## src/rtl/dmem_vec_arbiter.sv

```systemverilog
// Two-requester arbiter for the 6-word ROM read port, gated by the ROM load sequence.
// Define DMEM_ARB_FIXED_PRIO_EN for fixed priority (requester 0 wins ties); round-robin otherwise.
module dmem_vec_arbiter #(
  parameter int S         = 32,
  parameter int V         = 192,
  parameter int SIZE      = 30015,
  parameter int LOAD_WAIT = 16
) (
  input  logic         clk,
  input  logic         rst_n,
  input  logic         switchStart,
  input  logic         req0,
  input  logic         req1,
  input  logic [S-1:0] addr0,
  input  logic [S-1:0] addr1,
  output logic         gnt0,
  output logic         gnt1,
  output logic         rvalid,
  output logic         rid,
  output logic         rerr,
  output logic [V-1:0] rdata,
  output logic [S-1:0] mem_addr,
  input  logic [V-1:0] mem_rd,
  output logic         ready,
  output logic [1:0]   dbg_state
);

  // Handshake: a requester holds req (and its addr) until it sees gnt; the request is
  // consumed on the rising edge where gnt=1. Responses carry no back-pressure: rvalid is
  // a one-cycle pulse tagged with rid.

  localparam int CW = (LOAD_WAIT > 1) ? $clog2(LOAD_WAIT) : 1;
  localparam logic [S-1:0] LAST_OK = S'(SIZE - 6);

  typedef enum logic [1:0] {
    ST_UNLOADED  = 2'd0,
    ST_LOAD_WAIT = 2'd1,
    ST_ARB       = 2'd2
  } state_t;

  state_t        state, state_d;
  logic [CW-1:0] cnt, cnt_d;
  logic [2:0]    sync_q;
  logic          rise;

  logic          grant;
  logic          sel_id;
  logic [S-1:0]  sel_addr;
  logic          sel_err;
  logic          s1_valid;
  logic          s1_id;
  logic          s1_err;

  // sync_q[1] is the synchronized level; sync_q[2] is its previous value for edge detection.
  assign rise      = sync_q[1] & ~sync_q[2];
  assign ready     = (state == ST_ARB);
  assign dbg_state = state;

  always_ff @(posedge clk or negedge rst_n) begin
    if (!rst_n) begin
      sync_q <= '0;
      state  <= ST_UNLOADED;
      cnt    <= '0;
    end else begin
      sync_q <= {sync_q[1:0], switchStart};
      state  <= state_d;
      cnt    <= cnt_d;
    end
  end

  always_comb begin
    state_d = state;
    cnt_d   = cnt;
    case (state)
      ST_UNLOADED: begin
        if (rise) begin
          state_d = ST_LOAD_WAIT;
          cnt_d   = CW'(LOAD_WAIT - 1);
        end
      end
      ST_LOAD_WAIT: begin
        if (rise) begin
          cnt_d = CW'(LOAD_WAIT - 1);
        end else if (cnt == '0) begin
          state_d = ST_ARB;
        end else begin
          cnt_d = cnt - CW'(1);
        end
      end
      ST_ARB: begin
        if (rise) begin
          state_d = ST_LOAD_WAIT;
          cnt_d   = CW'(LOAD_WAIT - 1);
        end
      end
      default: begin
        state_d = ST_UNLOADED;
        cnt_d   = '0;
      end
    endcase
  end

`ifdef DMEM_ARB_FIXED_PRIO_EN
  always_comb begin
    gnt0 = 1'b0;
    gnt1 = 1'b0;
    if (state == ST_ARB) begin
      gnt0 = req0;
      gnt1 = req1 & ~req0;
    end
  end
`else
  // last_gnt: 1 when requester 1 was granted most recently, so requester 0 wins the next tie.
  logic last_gnt;

  always_ff @(posedge clk or negedge rst_n) begin
    if (!rst_n) begin
      last_gnt <= 1'b1;
    end else if (gnt0) begin
      last_gnt <= 1'b0;
    end else if (gnt1) begin
      last_gnt <= 1'b1;
    end
  end

  always_comb begin
    gnt0 = 1'b0;
    gnt1 = 1'b0;
    if (state == ST_ARB) begin
      if (req0 && req1) begin
        gnt0 = last_gnt;
        gnt1 = ~last_gnt;
      end else begin
        gnt0 = req0;
        gnt1 = req1;
      end
    end
  end
`endif

  assign grant    = gnt0 | gnt1;
  assign sel_id   = gnt1;
  assign sel_addr = gnt1 ? addr1 : addr0;
  assign sel_err  = (sel_addr > LAST_OK);

  // A switchStart rise reloads the ROM, so anything already granted is dropped.
  always_ff @(posedge clk or negedge rst_n) begin
    if (!rst_n) begin
      mem_addr <= '0;
      s1_valid <= 1'b0;
      s1_id    <= 1'b0;
      s1_err   <= 1'b0;
      rvalid   <= 1'b0;
      rid      <= 1'b0;
      rerr     <= 1'b0;
      rdata    <= '0;
    end else begin
      if (grant && !sel_err) begin
        mem_addr <= sel_addr;
      end
      s1_valid <= grant & ~rise;
      s1_id    <= sel_id;
      s1_err   <= sel_err;
      rvalid   <= s1_valid & ~rise;
      if (s1_valid) begin
        rid   <= s1_id;
        rerr  <= s1_err;
        rdata <= s1_err ? '0 : mem_rd;
      end
    end
  end

endmodule

```

## config.mk

```make
export PLATFORM = asap7
export DESIGN_NAME = dmem_vec_arbiter
export DESIGN_NICKNAME = d
export VERILOG_FILES = /design/src/rtl/dmem_vec_arbiter.sv
export SDC_FILE = /design/constraint.sdc
export NUM_CORES = 1
export LEC_CHECK = 0
export BUFFER_PORTS_ARGS = -buffer_cell BUFx2_ASAP7_75t_R
export CORE_MARGIN = 1.5
export CORE_UTILIZATION = 50
export CORNER = TC
export DETAILED_ROUTE_END_ITERATION = 16
export GPL_TIMING_DRIVEN = 0
export PLACE_DENSITY = 0.92
export RECOVER_POWER = 100
export SYNTH_ARGS = -nofsm -noshare
export SYNTH_HDL_FRONTEND = slang
export SYNTH_SLANG_ARGS = --single-unit
export TNS_END_PERCENT = 10
```

## constraint.sdc

```tcl
# times in ps, capacitances in fF
create_clock -name clk -period 370 [get_ports clk]
set_clock_uncertainty 20 [all_clocks]
set_input_delay 37 -clock clk [delete_from_list [all_inputs] [get_ports clk]]
set_output_delay 37 -clock clk [all_outputs]
set_load 1 [all_outputs]
```

## Word level (Yosys, flattened, before mapping)

Index checks and enable logic that the tools add are counted.
W data, S select, Z words.

| word-level totals | value |
|---|---|
| word-level logic and storage cells | 52 |
| flip-flop bits (word level) | 240 |

| operators by class | value |
|---|---|
| add/subtract/negate cells | 1 |
| magnitude comparators | 1 |
| bitwise gates (word level) | 7 |
| equality and inequality tests | 6 |
| muxes and demuxes | 16 |
| reductions and logical operators | 9 |

Operator list:

| operator | number |
|---|---|
| $mux W192 | 1 |
| $gt A32 B15 Y1 const B | 1 |
| $mux W32 | 1 |
| $mux W4 | 3 |
| $pmux W4 S2 | 1 |
| $mux W1 | 6 |
| $mux W2 | 3 |
| $logic_not A4 Y1 | 1 |
| $ne A2 B2 Y1 const B | 2 |
| $pmux W2 S2 | 1 |
| $sub A4 B1 Y4 const B | 1 |
| $and A1 B1 Y1 | 3 |
| $ne A3 B3 Y1 const B | 1 |
| $not A1 Y1 | 3 |
| $reduce_and A3 Y1 | 1 |
| $eq A2 B1 Y1 const B | 1 |
| $eq A2 B2 Y1 const B | 1 |
| $logic_and A1 B1 Y1 | 2 |
| $logic_not A2 Y1 | 1 |
| $ne A2 B1 Y1 const B | 1 |
| $reduce_and A2 Y1 | 1 |
| $reduce_bool A2 Y1 | 1 |
| $reduce_or A2 Y1 | 1 |
| $logic_not A1 Y1 | 1 |
| $or A1 B1 Y1 | 1 |

## Logic depth before layout (Yosys ltp)

| depth | value |
|---|---|
| word-level depth | 7 |
| depth in mapped cells | 10 |
| depth with buffers taken out | 8 |

## Worst setup path before layout

Ideal clock, no wire load.

| timing | value |
|---|---|
| kind | register to register |
| start | register state[1], in the netlist dbg_state[1] |
| end | register mem_addr[10] |
| setup time | 18.8 ps |
| slack | 21.5 ps |
| period minus slack after synthesis | 348.5 ps |
| stages on the path, launching flop included | 10 |
| arrival | 309.8 ps |
| cells stage by stage | DFFASRHQNx1 > INVx4 > AND3x4 > NAND2x2 > BUFx4f > AOI21x1 > AND5x2 > BUFx2 > AO21x1 > OA21x2 |

| between the ends | value |
|---|---|
| cells in the longest elaborated chain, start to end | 6 |

RTL lines:

| what | RTL line | RTL |
|---|---|---|
| start: declaration | 41 | `state_t state, state_d;` |
| start signal: assignment | 66 | `state <= state_d;` |
| $eq A2 B2 Y1 (*) | 129 | `if (state == ST_ARB) begin` |
| $mux W1 | 129 |  |
| $mux W32 | 143 | `assign sel_addr = gnt1 ? addr1 : addr0;` |
| $gt A32 B15 Y1 | 144 | `assign sel_err = (sel_addr > LAST_OK);` |
| $logic_not A1 Y1 | 158 | `if (grant && !sel_err) begin` |
| $logic_and A1 B1 Y1 | 158 |  |
| end signal: assignment | 159 | `mem_addr <= sel_addr;` |
| end: declaration | 22 | `output logic [S-1:0] mem_addr,` |

Mark *: on every way between the ends. The rest lies on a longest branch, timed or not.
A chain may end at the register's enable or synchronous reset.

## Final worst setup path

| timing | value |
|---|---|
| start | register state[1], in the netlist dbg_state[1] |
| end | register mem_addr[3] |

The elaborated chain is that of the path after synthesis.

==> out/qor.yml <==
cts_sinks: 240
htreeDepth: 1
power.density_nw_per_um2: 4810
period_needed_ps: 389
preCtsSetupSlack_ps: -0.00111
crit_family: "simple AND/OR/NAND/NOR gates"
synth.avg_cell_area_sq_um: 0.143
critPathCaptureType: "flip-flop"
timing.hold.ws_ps: 0.742
grt_use_total_pct: 18.3
antenna_cells: 0
synthAdderAreaFrac_pct: 0
clock_latency_ps: 108
start_util_pct: 51.1
setup.worst_path.start_class: "flip-flop"
nNetsFinal: 2960
irDropWorstVdd_v: 0.00273
critPathKind: "flip-flop to flip-flop"
yosysWarnings: 1
worstHoldPathType: "input port to flip-flop"
slew_headroom_pct: -58.1
violations: "max-capacitance violations, max-slew violations, negative setup slack"
cts_root_buf: "BUFx4"
worst_slew_pin_slew_ps: 506
p_total_uw: 1320
numCtsBuffers: 28
areaGrowthSynthToFinish_pct: 77.0
num_vias: 21100
clkSlewWorstSetupHoldPaths_ps: 19
seqCellArea_sq_um: 91.0
grt-busiest-layer: "M3"
io_pins: 493
final_cell_mix: "BUFx2 (1409), DFFASRHQNx1 (240), TIEHIx1 (240), INVx1 (238), AO21x1 (227)"
multi_input_area_sq_um: 48.3
critPathLaunch: "dbg_state[1]"
yosys.area_share.simple_pct: 15.5
final.period_utilization_pct: 105
detail_route.wl_per_cell_um: 3.10
post_drt_via_cell_ratio: 7.44
placed_cell_area_sq_um: 207
p_leak_uw: 0.262
drc_errors: 0
wirelength_mm: 8.81
mostFrequentLayoutCell: "BUFx2"
layout_setup_ws_ps: -19.3
critPathArrivalTime_ps: 447
drtIter0Drc: 680
cts_tree: "done"
use_m2_pct: 31.1
grt_max_degree: 107
grtUsagem3_pct: 39.3
dieArea_sq_um: 426
synth_compound_area_share_pct: 15.3
portBuffers: 492
crit_buf_inv: 4
rsz0062_at_grt: "yes"
syn-cell-area_sq_um: 156
yosysTopAreaCellShare_pct: 58.5
crit_slowest_cell: "DFFASRHQNx1"
max_stage_delay_ps: 73
tns_ps: -448
synth-seq-cells: 240
hold_viol: 0
rr_startpoint: "dbg_state[1]"
ys_types: 28
fp.dieW_um: 20.6
coreArea_sq_um: 304
yosysSeqAreaShare_pct: 58.5
synthXorXnorAreaFrac_pct: 0.103
synthTopCellsByArea: "DFFASRHQNx1 (59%), AO21x1 (13%), AND3x1 (12%)"
max_cap_viol_count: 1
drtAntennaViolNets: 0
outcome: "finished, violations left"
synth_comb_area_leader: "simple AND/OR/NAND/NOR gates"
crit_fanout: 8
worstHoldStart: "mem_rd[138]"
place_congestion: 0.667
die_h_um: 20.6
final_cell_area_sq_um: 275
floorplan.rows: 64
drtPass1Iterations: 4
grt_overflow: 0
grt_pass1_vias: 15900
clockBufferDepth: 3
critPathRequiredTime_ps: 428
worstPathCellList: "INVx4 -> AND3x4 -> NAND2x2 -> INVx4 -> OR5x1 -> AO32x1 -> BUFx6f -> NAND2x2 -> BUFx6f -> OA21x2"
fillers: 731
netlist_instances: 1088
drive_gt1_share_pct: 55.9
m4_usage_pct: 7.81
drv_slew: 175
final-setup-viol-count: 30
dp_hpwl_mm: 3.77
fmax_mhz: 2570
grt_first_pass_wirelength_mm: 9.59
yosys.area.top_type: "DFFASRHQNx1"
## cell type report
type                       instances  area share, %
timing repair buffer            1342           35.7
sequential                       240           33.1
multi-input combinational        531           17.5
inverter                         241           3.87
tie                              240           3.81
clock buffer                      47           2.53
buffer                            75           2.17
tap                              128           1.36
## stage by stage
stage	cells	utilization (%)
3_3_place_gp	1947	67.6
2_1_floorplan	1327	-
6_report	2844	90.5
5_1_grt	2844	90.5
3_5_place_dp	1949	67.9
4_1_cts	2400	79.9
## cell usage after synthesis
cell type and number:
AND5x2 1, OR3x1 4, NAND2x2 2, INVx4 2, OAI21x1 2, AO32x1 2
BUFx4f 1, XNOR2x2 1, TIEHIx1 1, AO21x1 227, AND3x4 1, NAND2x1 7
DFFASRHQNx1 240, AND4x1 4, AOI21x1 9, OA21x2 19, AOI22x1 3, BUFx2 68
INVx1 239, AND3x1 213, BUFx3 3, OA211x2 1, OR5x1 2, OR4x1 8
AND5x1 1, BUFx6f 3, AND2x2 23, OR2x2 1
## power by group
group          switching, uW  total [uW]  internal, uW
clock network            301         651           350
logic                    109         229           120
registers               8.70         445           436
## state kept, by name, summed over array words and instances (netlist names), 2 cells and up
| register | flops |
|---|---|
| rdata | 192 |
| dbg_state | 2 |
| sync_q | 3 |
| cnt | 4 |
| mem_addr | 32 |
## worst reg2reg max path: stages (launching register included)
cell and delay, ps:
DFFASRHQNx1 73, INVx4 13, AND3x4 34, NAND2x2 24, INVx4 12, OR5x1 38, AO32x1 37, BUFx6f 25
NAND2x2 29, BUFx6f 33, OA21x2 22
## path summary, 6_finish.rpt
| check | endpoint | slack, ps | depth (start not counted) |
|---|---|---|---|
| worst max register to register | mem_addr[3] | -19 | 10 |
| worst min-delay path | rdata[138] | 0.7 | 6 |
| min in group asynchronous | rdata[159] | 3 | 4 |
| worst max-delay path | mem_addr[3] | -19 | 10 |
| max in group asynchronous | rdata[78] | 5 | 5 |
| worst min register to register | sync_q[1] | 35 | 1 |
## cell families (layout without fill, tap and decap cells)
| family | Yosys count | count (layout) |
|---|---|---|
| DFF | 240 | 240 |
| xor gates and xnor gates | 1 | 1 |
| other | 1 | 240 |
| buffers and inverters | 316 | 1705 |
| and+or+nand+nor | 267 | 267 |
| AOI/OAI and AO/OA | 263 | 263 |
## routing by layer
layer	part of all wire, %	wire, um
M7	0.67	59
M6	0.22	19
M5	12	1050
M4	19	1640
M3	48	4250
M2	20	1790
## timing repair
item                                    4_1_cts  5_1_grt
resized for setup                             2       14
setup buffers                                 3        4
gates cloned                                  0        3
pin swaps                                     0       13
endpoints found under the hold margin       452      113
endpoints found under the setup margin       30       30
hold buffers                                401      437
No activity file was read; power rests on OpenSTA's default activity.
